## config.mk

```make
export PLATFORM = ihp-sg13g2
export DESIGN_NAME = fp32_mult_norm_round
export DESIGN_NICKNAME = d
export VERILOG_FILES = /design/src/rtl/fp_mult_pkg.sv /design/src/rtl/fp_round_rne.sv /design/src/rtl/fp32_mult_norm_round.sv
export SDC_FILE = /design/constraint.sdc
export NUM_CORES = 1
export LEC_CHECK = 0
export ABC_AREA = 1
export BUFFER_PORTS_ARGS = -buffer_cell sg13g2_buf_2
export CAP_MARGIN = 20
export CORE_MARGIN = 20
export CORE_UTILIZATION = 30
export DETAILED_ROUTE_END_ITERATION = 6
export PLACE_DENSITY = 0.58
export RECOVER_POWER = 100
export SLEW_MARGIN = 15
export SYNTH_ARGS = -nofsm -noshare
export SYNTH_HDL_FRONTEND = slang
export SYNTH_HIERARCHICAL = 1
export SYNTH_SLANG_ARGS = --single-unit
```

## constraint.sdc

```tcl
create_clock -name clk -period 4 [get_ports clk]
set_input_delay 1.2 -clock clk [delete_from_list [all_inputs] [get_ports clk]]
set_output_delay 1.2 -clock clk [all_outputs]
set_load 0.1 [all_outputs]
```

## src/rtl/fp_mult_pkg.sv

```systemverilog
// Shared constants and sideband types for the pipelined FP32 multiplier.
// Used by the front-end decode stage and the normalise/round back end.
package fp_mult_pkg;

    localparam int unsigned FP_MANT_W = 24;           // significand width incl. hidden bit
    localparam int unsigned FP_EXP_W  = 8;            // exponent field width
    localparam int unsigned BIAS      = 127;
    localparam int unsigned EXP_MAX   = 255;
    localparam logic [31:0] QNAN      = 32'h7FC0_0000;

    // Special-case sideband carried alongside the significand product
    typedef struct packed {
        logic sign;
        logic nan;
        logic inf;
        logic zero;
    } fp_side_t;

endpackage

```

## src/rtl/fp_round_rne.sv

```systemverilog
// Round-to-nearest-even on a normalised significand.
// Ports:
//   mant    in   MANT_W   normalised significand (hidden bit at MSB)
//   g       in   1        guard bit (first bit below mant LSB)
//   s       in   1        sticky bit (OR of all lower bits)
//   m2      out  MANT_W   rounded significand, renormalised to 1.0 on carry-out
//   carry   out  1        rounding carried out of the significand (exponent must +1)
//   inexact out  1        nonzero bits were discarded
module fp_round_rne #(
    parameter int unsigned MANT_W = 24
) (
    input  logic [MANT_W-1:0] mant,
    input  logic              g,
    input  logic              s,
    output logic [MANT_W-1:0] m2,
    output logic              carry,
    output logic              inexact
);

    logic            up;
    logic [MANT_W:0] sum;

    // Round up above half, or on an exact tie when the LSB is odd
    assign up      = g & (s | mant[0]);
    assign sum     = {1'b0, mant} + (MANT_W+1)'(up);
    assign carry   = sum[MANT_W];
    assign m2      = carry ? {1'b1, {(MANT_W-1){1'b0}}} : sum[MANT_W-1:0];
    assign inexact = g | s;

endmodule

```

## src/rtl/fp32_mult_norm_round.sv

```systemverilog
// Back-end of the pipelined FP32 multiplier: normalises the raw significand
// product (stage 1), rounds to nearest-even and packs binary32 (stage 2).
// The whole pipe advances together whenever the output register is free.
// Ports:
//   clk, rst                        clock, synchronous active-high reset
//   in_valid/in_ready               input handshake
//   in_prod                         unsigned significand product (upper bits zero)
//   in_exp                          signed exponent sum ea+eb-BIAS
//   in_sign/in_nan/in_inf/in_zero   sign and special-case sideband
//   out_valid/out_ready             output handshake
//   out_result                      packed binary32
//   out_ovf/out_unf/out_inexact     overflow, flush-to-zero underflow, inexact flags
module fp32_mult_norm_round
    import fp_mult_pkg::*;
#(
    parameter int unsigned PROD_W = 54,
    parameter int unsigned MANT_W = FP_MANT_W,
    parameter int unsigned EXP_W  = FP_EXP_W
) (
    input  logic                clk,
    input  logic                rst,
    input  logic                in_valid,
    output logic                in_ready,
    input  logic [PROD_W-1:0]   in_prod,
    input  logic [EXP_W+1:0]    in_exp,
    input  logic                in_sign,
    input  logic                in_nan,
    input  logic                in_inf,
    input  logic                in_zero,
    output logic                out_valid,
    input  logic                out_ready,
    output logic [31:0]         out_result,
    output logic                out_ovf,
    output logic                out_unf,
    output logic                out_inexact
);

    localparam int unsigned PW  = 2 * MANT_W;   // live product bits
    localparam int unsigned E_W = EXP_W + 4;    // headroom for two +1 increments

    logic en;

    // Stage-1 combinational normalise
    logic [PW-1:0]     p;
    logic              p_hi;
    logic [MANT_W-1:0] n_mant;
    logic              n_g;
    logic              n_s;
    logic [E_W-1:0]    exp_sx;
    logic [E_W-1:0]    n_e;
    fp_side_t          n_side;

    // Stage-1 registers
    logic              s1_valid;
    logic [MANT_W-1:0] s1_mant;
    logic              s1_g;
    logic              s1_s;
    logic [E_W-1:0]    s1_e;
    fp_side_t          s1_side;

    // Stage-2 combinational round/pack
    logic [MANT_W-1:0] rnd_m2;
    logic              rnd_carry;
    logic              rnd_inexact;
    logic [E_W-1:0]    e_fin;
    logic              e_ovf;
    logic              e_unf;
    logic [31:0]       nxt_result;
    logic              nxt_ovf;
    logic              nxt_unf;
    logic              nxt_inexact;

    // Pipe advances only when the output register is empty or being drained
    assign en       = ~out_valid | out_ready;
    assign in_ready = en;

    // Upper product bits are out of contract and dropped by the truncating cast
    assign p      = PW'(in_prod);
    assign p_hi   = p[PW-1];
    assign n_mant = p_hi ? p[PW-1 -: MANT_W] : p[PW-2 -: MANT_W];
    assign n_g    = p_hi ? p[PW-1-MANT_W] : p[PW-2-MANT_W];
    assign n_s    = p_hi ? |p[PW-2-MANT_W:0] : |p[PW-3-MANT_W:0];
    assign exp_sx = {{(E_W-EXP_W-2){in_exp[EXP_W+1]}}, in_exp};
    assign n_e    = exp_sx + {{(E_W-1){1'b0}}, p_hi};
    assign n_side = '{sign: in_sign, nan: in_nan, inf: in_inf, zero: in_zero};

    // Stage 1 register
    always_ff @(posedge clk) begin
        if (rst) begin
            s1_valid <= 1'b0;
            s1_mant  <= '0;
            s1_g     <= 1'b0;
            s1_s     <= 1'b0;
            s1_e     <= '0;
            s1_side  <= '0;
        end else if (en) begin
            s1_valid <= in_valid;
            s1_mant  <= n_mant;
            s1_g     <= n_g;
            s1_s     <= n_s;
            s1_e     <= n_e;
            s1_side  <= n_side;
        end
    end

    fp_round_rne #(.MANT_W(MANT_W)) u_round (
        .mant    (s1_mant),
        .g       (s1_g),
        .s       (s1_s),
        .m2      (rnd_m2),
        .carry   (rnd_carry),
        .inexact (rnd_inexact)
    );

    // Exponent after the rounding carry; the MSB is the two's-complement sign
    assign e_fin = s1_e + {{(E_W-1){1'b0}}, rnd_carry};
    assign e_ovf = ~e_fin[E_W-1] & (e_fin >= E_W'(EXP_MAX));
    assign e_unf = e_fin[E_W-1] | (e_fin == '0);

    // Stage-2 pack; specials take priority over arithmetic results
    always_comb begin
        nxt_result  = {s1_side.sign, EXP_W'(e_fin), (MANT_W-1)'(rnd_m2)};
        nxt_ovf     = 1'b0;
        nxt_unf     = 1'b0;
        nxt_inexact = rnd_inexact;
        if (s1_side.nan) begin
            nxt_result  = QNAN;
            nxt_inexact = 1'b0;
        end else if (s1_side.inf) begin
            nxt_result  = {s1_side.sign, {EXP_W{1'b1}}, {(MANT_W-1){1'b0}}};
            nxt_inexact = 1'b0;
        end else if (s1_side.zero) begin
            nxt_result  = {s1_side.sign, 31'b0};
            nxt_inexact = 1'b0;
        end else if (e_ovf) begin
            nxt_result  = {s1_side.sign, {EXP_W{1'b1}}, {(MANT_W-1){1'b0}}};
            nxt_ovf     = 1'b1;
            nxt_inexact = 1'b1;
        end else if (e_unf) begin
            nxt_result  = {s1_side.sign, 31'b0};
            nxt_unf     = 1'b1;
            nxt_inexact = 1'b1;
        end
    end

    // Stage 2 / output register
    always_ff @(posedge clk) begin
        if (rst) begin
            out_valid   <= 1'b0;
            out_result  <= '0;
            out_ovf     <= 1'b0;
            out_unf     <= 1'b0;
            out_inexact <= 1'b0;
        end else if (en) begin
            out_valid   <= s1_valid;
            out_result  <= nxt_result;
            out_ovf     <= nxt_ovf;
            out_unf     <= nxt_unf;
            out_inexact <= nxt_inexact;
        end
    end

endmodule

```

-- Word-level counts from Yosys, hierarchy flattened
Index checks and enable logic that the tools add are counted.
- add/sub/neg operators: 3
- $mul: 0
- div/mod/pow operators: 0
- order comparisons: 1
- equal/unequal tests: 0
- shift operators: 0
- multiplexer cells: 23
- bitwise logic cells: 8
- reductions and logical operators: 3
- operators with widths (operator ; number):
    $mux 31 ; 4
    $mux 32 ; 1
    $add 24x1->25 ; 1
    $mux 24 ; 1
    $mux 23 ; 1
    $reduce_or 23->1 ; 1
    $reduce_or 22->1 ; 1
    $mux 1 ; 16
    $add 12x1->12 ; 1
    $ge 12x8->1 const B ; 1
    $logic_not 12->1 ; 1
    $add 10x2->11 ; 1
    $or 1x1->1 ; 4
    $and 1x1->1 ; 2
    $not 1->1 ; 2
- bits in registers: 79
- bits in latches: 0
- bits in writable memories: 0
- ROM bits: 0
- input bits: 72
- output and inout port bits: 37
- word-level logic and storage cells: 52
- memories: 0

-- Depth between registers and ports, before layout
Gate-level depths: netlist of run 1.
- word-level depth: 11
- mapped depth: 24
- gate-level depth less buffers: 23

-- Cells and area by module
Netlist of run 1, hierarchy kept.
- by module, submodules not included (module ; times used ; cells each ; area an instance (um^2) ; seq. area each (um^2)):
    fp32_mult_norm_round ; 1 ; 463 ; 7228.5 ; 3821.1
    fp_round_rne ; 1 ; 68 ; 665.9 ; 0.0

-- Worst setup path before layout of run 1
OpenSTA, ideal clock, no wires.
- kind: input-to-output
- from: input out_ready
- to: output in_ready
- data arrival time: 1874 ps
- required time: 2800 ps
- setup slack: 926 ps
- stages: 4
- path buffers: 2
- path through: nor2b_1 -> buf_1 -> inv_1 -> buf_1
- longest elaborated chain between the ends: 1
- ends and longest elaborated chain (what ; RTL line ; text):
    from (decl) ; fp32_mult_norm_round.sv:31 ; input logic out_ready,
    $or 1x1->1 ; fp32_mult_norm_round.sv:74 ; assign en = ~out_valid | out_ready;
    to (decl) ; fp32_mult_norm_round.sv:23 ; output logic in_ready,
Every way passes these cells.

-- Final worst setup path of run 1
- from: register s1_g
- to: register out_result[9]
- longest elaborated chain between the ends: 10
- elaborated cells on any way between the ends: 14
- classes of those cells: add/sub (2); order compare (1); mux (6); bitwise (4); reduce/logical (1)
- ends and longest elaborated chain (what ; RTL line ; text):
    from (decl) ; fp32_mult_norm_round.sv:56 ; logic s1_g;
    from (signal assigned) ; fp32_mult_norm_round.sv:99 ; s1_g <= n_g;
    $and 1x1->1 * ; fp_round_rne.sv:24 ; assign up = g & (s | mant[0]);
    $add 24x1->25 * ; fp_round_rne.sv:25 ; assign sum = {1'b0, mant} + (MANT_W+1)'(up);
    via rnd_carry ; fp32_mult_norm_round.sv:63 ; logic rnd_carry;
    branches (longest 4 deep; another with $add 12x1->12) ; -- ;
    $mux 31 * ; fp32_mult_norm_round.sv:135 ; end else if (e_ovf) begin
    $mux 31 * ; fp32_mult_norm_round.sv:132 ; end else if (s1_side.zero) begin
    $mux 31 * ; fp32_mult_norm_round.sv:129 ; end else if (s1_side.inf) begin
    $mux 32 * ; fp32_mult_norm_round.sv:126 ; if (s1_side.nan) begin
    to (signal assigned) ; fp32_mult_norm_round.sv:156 ; out_result <= nxt_result;
    to (decl) ; fp32_mult_norm_round.sv:32 ; output logic [31:0] out_result,
Mark *: on every way through the listed nets, which the timed path passes.
A chain may end at the register's enable or synchronous reset.

==> flow_summary.toml, run 1 <==
[synth]
syn_inst = 530
ys_warn_count = 4
syn_avg_cell_area_um2 = 14.88
syn-cell-area_um2 = 7887

[critical_path]
critical-path-top-delay-family = "simple AND/OR/NAND/NOR gates"
path_cells = "nand2_2 > nor3_2 > nand4_1 > nor3_2 > nand3_1 > nor3_2 > nand3_1 > nor3_2 > nand3_1 > nor2_1 > nand2_2 > nor2_2 > nand3_1 > nor2_1 > nand2_2 > nor2_2 > nand3_1 > nand2_2 > inv_2 > nor2_2 > buf_1 > nand4_1 > a21oi_1"
cp-end-kind = "flop"
path_max_fanout = 8
arrival_ns = 3.71
crit_buf_inv = 2
cp_common_cell = "nand3_1"
startpoint_type = "flop"
crit_path_max_incr_delay_ns = 0.26
cp.required_ns = 4.16
cpMaxStageDelayCell = "nand4_1"
critPathKind = "flop to flop"

[cells_and_area]
final_util_pct = 39.41
fin_nets = 811
diodes = 0
area_growth_pct = 28.32
instances_no_fill = 739
mostFrequentLayoutCells = "81 x a21oi_1, 81 x buf_1, 79 x o21ai_1"
stdcell_area_um2 = 10120
drive_gt1_share_pct = 13.26

[power_and_ir_drop]
p_total_mw = 2.226
p_leak_nw = 1014
powerDensity_nw_per_um2 = 219.9
ir_drop_v = 0.004561

[drt]
wire_per_inst_um = 22.69
wl_metal2_um = 8604
vias_per_cell = 5.379
drc = 0
drt_iter0_markers = 134
wl_metal3_um = 7975
finalWirelength_um = 16770
postRouteAntennaNets = 0
firstDrtPassIters = 4
vias = 3975
routed-wl-metal4_um = 189

[place]
gp_congestion = 0.5923
dpl_cell_area_um2 = 9433
dp_hpwl_um = 13820
dp.cells = 720
dpl_worst_slack_ns = 0.4788
port_buffers = 102

[sta]
finalSetupViolCount = 0
fmax_mhz = 282.0
tns_ns = 0
hold_ws_ns = 0.2980
layout_min_cycle_time_ns = 3.547
finalClockSkew_ns = 0.003693
finalHoldViolCount = 0
maxSlewViolCount = 0
drv_fanout = 1
maxSlewHeadroom_pct = 82.19
layout_setup_ws_ns = 0.4533
rsz0062_at_grt = "false"
timing.final.crit_share_pct = 88.67
worst_slew_pin_slew_ns = 0.4467

[global_routing]
grt_pass1_wl_um = 26050
track_usage_pct = 5.535
overflow = 0
antenna_found_initial = 0
grt_pass1_vias = 4201
grt_max_degree = 17

[clock_tree]
clockBufferDepth = 2
cts_num_sinks = 78
cts_made_buffers = 17
cts_tree = "built"
clk_latency_ns = 0.29
cts.clk_slew.worst_paths_ns = 0.03
postCtsResizedCells = 0
cts-htree-levels = 4
post-cts-setup-buffer-count = 0
cts_hold_buf = 0
cts-root-buf = "buf_8"

[run_status]
violations = "fanout limit"
status = "finished with violations"

[job]
drv_cap = 0

[floorplan]
design.die.area_um2 = 40860
ios = 109
die_y_um = 202.1
n_tap_cell = 0
die_x_um = 202.1
row_count = 42
core-area_um2 = 25680
start_util_pct = 30.71

[worst_hold_path]
worstHoldPathType = "flop to flop"
registers in the layout, summed over array words and instances, names as in the netlist:
signal and cells:
s1_s 1, out_valid 1, out_inexact 1, out_ovf 1, s1_e 11, out_unf 1, s1_valid 1, s1_mant 24
out_result 32, s1_side 4, s1_g 1
final timing paths:
check	cells past startpoint	slack (ns)	endpoint	from
setup / recovery	23	0.45	out_result[9]	s1_g
hold / removal	2	0.30	out_result[14]	out_result[14]
setup reg to reg	23	0.45	out_result[9]	s1_g
hold reg to reg	2	0.30	out_result[14]	out_result[14]
worst register-to-register path, stage delays in order, from the launching register on:
cell and delay (ns):
dfrbpq_1 0.21, nand2_2 0.09, nor3_2 0.17, nand4_1 0.26, nor3_2 0.18, nand3_1 0.24
nor3_2 0.16, nand3_1 0.22, nor3_2 0.17, nand3_1 0.11, nor2_1 0.18, nand2_2 0.11
nor2_2 0.11, nand3_1 0.14, nor2_1 0.13, nand2_2 0.09, nor2_2 0.06, nand3_1 0.09
nand2_2 0.10, inv_2 0.05, nor2_2 0.15, buf_1 0.18, nand4_1 0.13, a21oi_1 0.10
final cells by class:
class                   instances  area [µm²]
multi-input cells             381        3574
clock inverters                 2       10.89
flip-flops and latches         78        3821
repair buffers                147        1201
inverters                      36       197.8
tie cells                      78       566.1
fillers                      1670       15560
clock buffers                  17       749.3
power by group:
part / internal [mW] / switching, mW
registers: 1.11 / 0.0259
clock network: 0.599 / 0.249
logic: 0.0713 / 0.167
total: 1.78 / 0.441
layer usage:
metal,part of all wire [%],track usage [%],up-vias
Metal1,-,-,2206
Metal2,51,12.99,1721
Metal3,48,9.515,48
Metal4,1.1,0,0
Metal5,0,0,-
No activity file was read; power rests on OpenSTA's default activity.
==> inputs of run 2 (changes only) <==
--- a/config.mk
+++ b/config.mk
@@ -8,10 +8,9 @@
 export ABC_AREA = 1
 export BUFFER_PORTS_ARGS = -buffer_cell sg13g2_buf_2
 export CAP_MARGIN = 20
-export CORE_MARGIN = 20
 export CORE_UTILIZATION = 30
 export DETAILED_ROUTE_END_ITERATION = 6
-export PLACE_DENSITY = 0.58
+export PLACE_DENSITY = 0.46
 export RECOVER_POWER = 100
 export SLEW_MARGIN = 15
 export SYNTH_ARGS = -nofsm -noshare
==> run 2 against run 1 <==
Net effect:
- critical path type unchanged
- worst setup slack improved by 0.058 ns
- count of clock-buffer cells in the layout is the same
- the run still ends with fanout limit unresolved
- design area about the same
- largest power group unchanged
- worst hold slack got worse by 0.0044 ns
- power up 0.16%
- core utilization barely moved
- global-route usage grew 0.35 points
- clock skew grew 0.0088 ns
==> flow_summary.toml, run 2 (synthesis gave the netlist of run 1 again) <==
[run_status]
status = "finished with violations"
violations = "fanout limit"

[place]
gp_congestion = 0.5843
dp_hpwl_um = 13660
dpl_worst_slack_ns = 0.4109
port_buffers = 102

[global_routing]
overflow = 0
antenna_found_initial = 0
grt_pass1_wl_um = 26070
grt_pass1_vias = 4257
track_usage_pct = 5.887
grt_max_degree = 17

[sta]
tns_ns = 0
finalHoldViolCount = 0
layout_setup_ws_ns = 0.5117
worst_slew_pin_slew_ns = 0.4356
maxSlewHeadroom_pct = 82.63
layout_min_cycle_time_ns = 3.488
maxSlewViolCount = 0
timing.final.crit_share_pct = 87.21
finalSetupViolCount = 0
fmax_mhz = 286.7
rsz0062_at_grt = "false"
finalClockSkew_ns = 0.01251
drv_fanout = 1

[power_and_ir_drop]
p_int_mw = 1.783
ir_drop_v = 0.001859
powerDensity_nw_per_um2 = 220.3
power.share.sequential_pct = 51.1
p_sw_uw = 444.9
p_total_mw = 2.229
switching_share_pct = 19.96
clockPowerShare_pct = 38.3
p_leak_nw = 1012
p_comb_share_pct = 10.6

[clock_tree]
cts-htree-levels = 4
cts_hold_buf = 0
cts_num_sinks = 78
cts_made_buffers = 17
cts-root-buf = "buf_8"
clockBufferDepth = 2
cts_tree = "built"
clk_latency_ns = 0.30
cts.clk_slew.worst_paths_ns = 0.03

[cells_and_area]
final_common_cell = "buf_1"
area_growth_pct = 28.30
diodes = 0
drive_gt1_share_pct = 12.67
mostFrequentLayoutCells = "87 x buf_1, 81 x a21oi_1, 79 x o21ai_1"
largest_registers = "out_result x32, s1_mant x24, s1_e x11"
fin_nets = 814
largest_register_ff_count = 32
top_register = "out_result"

[floorplan]
n_tap_cell = 0
start_util_pct = 30.71
die_x_um = 197.1
design.die.area_um2 = 38870
core-area_um2 = 25680
ios = 109
die_y_um = 197.1
row_count = 42

[worst_hold_path]
worstHoldStart = "s1_side[3]"
holdPathEnd = "s1_side[3]"
min_path_cells = 2
worstHoldPathType = "flop to flop"

[drt]
postRouteAntennaNets = 0
drc = 0
wire_per_inst_um = 22.23
firstDrtPassIters = 4
vias = 3916
drt_iter0_markers = 121
vias_per_cell = 5.278
finalWirelength_um = 16500

[critical_path]
crit_path_max_incr_delay_ns = 0.23
startpoint_type = "flop"
path_max_fanout = 8
r2r_start = "s1_mant[1]"
cp_common_cell = "nand3_1"
timing.rr.end = "out_result[9]"
cp.required_ns = 4.18
reg2regPathDepth = 23
critPathKind = "flop to flop"
path_cells = "inv_1 > nor3_2 > nand4_1 > nor3_2 > nand3_1 > nor3_2 > nand3_1 > nor3_2 > nand3_1 > nor2_1 > nand2_2 > nor2_2 > nand3_1 > nor2_2 > nand2_1 > nor2_2 > nand3_1 > nand2_1 > inv_2 > nor2_2 > buf_1 > nand4_1 > a21oi_1"
cp-end-kind = "flop"
crit_buf_inv = 3
arrival_ns = 3.67
critical-path-top-delay-family = "simple AND/OR/NAND/NOR gates"
worst-r2r-setup-slack_ns = 0.51
cpMaxStageDelayCell = "dfrbpq_1"

[job]
drv_cap = 0
run 2: power by group through the flow:
stage	sequential (mW)	clock [mW]	combinational, mW
after floorplan	1.20	0	0.114
after global placement	1.15	0	0.240
after detailed placement	1.15	0	0.243
after CTS	1.14	0.873	0.243
after global routing	1.14	0.906	0.262
final	1.14	0.853	0.236
run 2: area by class of cell:
class                           instances  area [µm²]
Sequential cell                        78        3821
Fill cell                            1678       15560
Clock buffer                           17       749.3
Multi-Input combinational cell        381        3571
Inverter                               36       197.8
Timing Repair Buffer                  150        1203
Clock inverter                          2       10.89
Tie cell                               78       566.1
run 2: worst max path at each step:
stage                    start              to  cells after the start
floorplan            out_ready        in_ready                      4
CTS                 s1_mant[1]   out_result[9]                     22
global placement    s1_mant[1]  out_result[10]                     22
finish              s1_mant[1]   out_result[9]                     23
global route        s1_mant[1]  out_result[15]                     23
detailed placement  s1_mant[1]   out_result[9]                     22
run 2: per-stage QoR:
stage	hold WS (ns)	util, %	std cells	cell area (µm²)
final	0.2935	39.40	742	10120
after global routing	0.3147	39.40	742	10120
after CTS	0.2934	39.68	741	10190
after detailed placement	0.2860	36.72	722	9429
after global placement	0.2784	36.72	722	9429
after floorplan	0.2662	-	607	8446
run 2: per-layer routing:
layer / GRT usage, % / routed length (µm) / vias to the layer above
Metal5: 0 / 10 / -
Metal4: 0 / 26 / 2
Metal3: 11.11 / 8604 / 14
Metal2: 12.50 / 7856 / 1681
Metal1: - / - / 2219
run 2: timing repair:
item                       CTS  global route
gates resized for setup      0             0
setup buffers                0             1
setup endpoints to repair    0             7
run 2: worst reg2reg max path: cells and delay by family (launching register included):
| kind | cells | stage delay [ns] |
|---|---|---|
| flip-flops | 1 | 0.23 |
| AND/OR/NAND/NOR | 19 | 2.72 |
| buffers and inverters | 3 | 0.31 |
| AO/OA/AOI/OAI | 1 | 0.08 |
==> inputs of run 3 (changes only) <==
--- a/config.mk
+++ b/config.mk
@@ -12,6 +12,7 @@
 export DETAILED_ROUTE_END_ITERATION = 6
 export PLACE_DENSITY = 0.46
 export RECOVER_POWER = 100
+export SKIP_CTS_REPAIR_TIMING = 1
 export SLEW_MARGIN = 15
 export SYNTH_ARGS = -nofsm -noshare
 export SYNTH_HDL_FRONTEND = slang
==> constraint.sdc (replaced) <==
create_clock -name clk -period 4 [get_ports clk]
set_input_delay 1 -clock clk [delete_from_list [all_inputs] [get_ports clk]]
set_output_delay 1 -clock clk [all_outputs]
set_load 0.1 [all_outputs]
==> run 3 against run 2 <==
Net effect:
- the flow still finishes with violations (fanout limit)
- die area unchanged
- first-iteration DRC count down 20%
- non-clock buffer count up 1
- critical path type unchanged
- critical endpoint is now out_result[10]
- largest cell class unchanged
- largest power group unchanged
==> flow_summary.toml, run 3 (synthesis gave the netlist of run 1 again) <==
[critical_path]
cp_common_cell = "nand3_1"
worst-r2r-setup-slack_ns = 0.47
arrival_ns = 3.69
reg2regPathDepth = 22
path_cells = "nand2_2 > nor3_2 > nand4_1 > nor3_2 > nand3_1 > nor3_2 > nand3_1 > nor3_2 > nand3_1 > nor2_1 > nand2_2 > nor2_2 > nand3_1 > nor2_2 > nand3_1 > nand2_1 > nand2_1 > nand3_1 > buf_1 > buf_1 > nand4_1 > a21oi_1"
cp-end-kind = "flop"
critical-path-top-delay-family = "simple AND/OR/NAND/NOR gates"
cpMaxStageDelayCell = "nand4_1"
crit_end = "out_result[10]"
path_max_fanout = 8
timing.rr.end = "out_result[10]"
startpoint = "s1_g"
cp_num_cells = 22
critPathKind = "flop to flop"
r2r_start = "s1_g"
startpoint_type = "flop"
cp.required_ns = 4.17
crit_path_max_incr_delay_ns = 0.25
crit_buf_inv = 2

[cells_and_area]
fin_nets = 815
drive_gt1_share_pct = 12.65
largest_registers = "out_result x32, s1_mant x24, s1_e x11"
area_growth_pct = 28.39
top_register = "out_result"
instances_no_fill = 743
diodes = 0
final_common_cell = "buf_1"
largest_register_ff_count = 32
final_util_pct = 39.43
mostFrequentLayoutCells = "88 x buf_1, 81 x a21oi_1, 79 x o21ai_1"

[floorplan]
die_y_um = 197.1
n_tap_cell = 0
design.die.area_um2 = 38870
ios = 109
row_count = 42
core-area_um2 = 25680
die_x_um = 197.1
start_util_pct = 30.71

[power_and_ir_drop]
p_leak_nw = 1010
ir_drop_v = 0.005845
powerDensity_nw_per_um2 = 220.3

[clock_tree]
cts_made_buffers = 17
clockBufferDepth = 2
clk_latency_ns = 0.30
cts_tree = "built"
cts.clk_slew.worst_paths_ns = 0.03
cts-root-buf = "buf_8"
cts-htree-levels = 4
cts_num_sinks = 78

[drt]
wire_per_inst_um = 22.47
vias_per_cell = 5.293
vias = 3933
postRouteAntennaNets = 0
drt_iter0_markers = 97
finalWirelength_um = 16700
firstDrtPassIters = 4
drc = 0

[sta]
rsz0062_at_grt = "false"
tns_ns = 0
timing.final.crit_share_pct = 88.13
finalClockSkew_ns = 0.003463
drv_fanout = 1
maxSlewHeadroom_pct = 82.56
finalHoldViolCount = 0
layout_min_cycle_time_ns = 3.525
hold_ws_ns = 0.2887
worst_slew_pin_slew_ns = 0.4372
maxSlewViolCount = 0
finalSetupViolCount = 0
fmax_mhz = 283.7

[global_routing]
grt_pass1_vias = 4298
overflow = 0
grt_max_degree = 17
antenna_found_initial = 0
track_usage_pct = 5.957
grt_pass1_wl_um = 26450

[place]
port_buffers = 102
dp_hpwl_um = 13730
gp_congestion = 0.5843
dp.cells = 724

[worst_hold_path]
worstHoldPathType = "flop to flop"
min_path_cells = 2

[run_status]
status = "finished with violations"
violations = "fanout limit"

[job]
drv_cap = 0
-- run 3: cell types whose count changed in the layout (fill, tap and decap cells not counted), sizes merged --
cell  change
buf       +1
-- run 3: worst min path at each step --
| stage | start | to | slack, ns |
|---|---|---|---|
| after CTS | s1_valid | s1_valid | 0.29 |
| after floorplan | s1_side[3] | s1_side[3] | 0.27 |
| final | s1_side[3] | s1_side[3] | 0.29 |
| after global placement | s1_side[3] | s1_side[3] | 0.28 |
| after detailed placement | s1_valid | s1_valid | 0.28 |
| after global routing | s1_side[1] | s1_side[1] | 0.31 |
-- run 3: area by class of cell --
class | count | area, µm²
Sequential cell | 78 | 3821
Timing Repair Buffer | 151 | 1210
Clock inverter | 2 | 10.89
Multi-Input combinational cell | 381 | 3571
Fill cell | 1681 | 15550
Tie cell | 78 | 566.1
Inverter | 36 | 197.8
Clock buffer | 17 | 749.3
-- run 3: through the flow --
stage	setup slack (ns)	power [mW]	instance area, µm²
after floorplan	1.173	1.318	8446
after global placement	0.5349	1.390	9444
after detailed placement	0.4484	1.393	9444
after CTS	0.4301	2.259	10200
after global routing	0.02571	2.309	10130
final	0.4746	2.231	10130
-- run 3: layer usage --
metal	vias to the layer above	GRT usage, %	wire length [µm]
Metal2	1689	12.74	7869
Metal3	20	11.17	8747
Metal5	-	0	0
Metal1	2224	-	-
Metal4	0	0	79
-- run 3: tightest hold or removal path, stage by stage (launching register included) --
cell and delay, ns:
dfrbpq_1 0.18, inv_1 0.03, a21oi_1 0.05
-- run 3: power by group --
part / internal, mW / switching (mW)
logic: 0.0708 / 0.166
registers: 1.11 / 0.0263
clock network: 0.599 / 0.254
total: 1.78 / 0.446
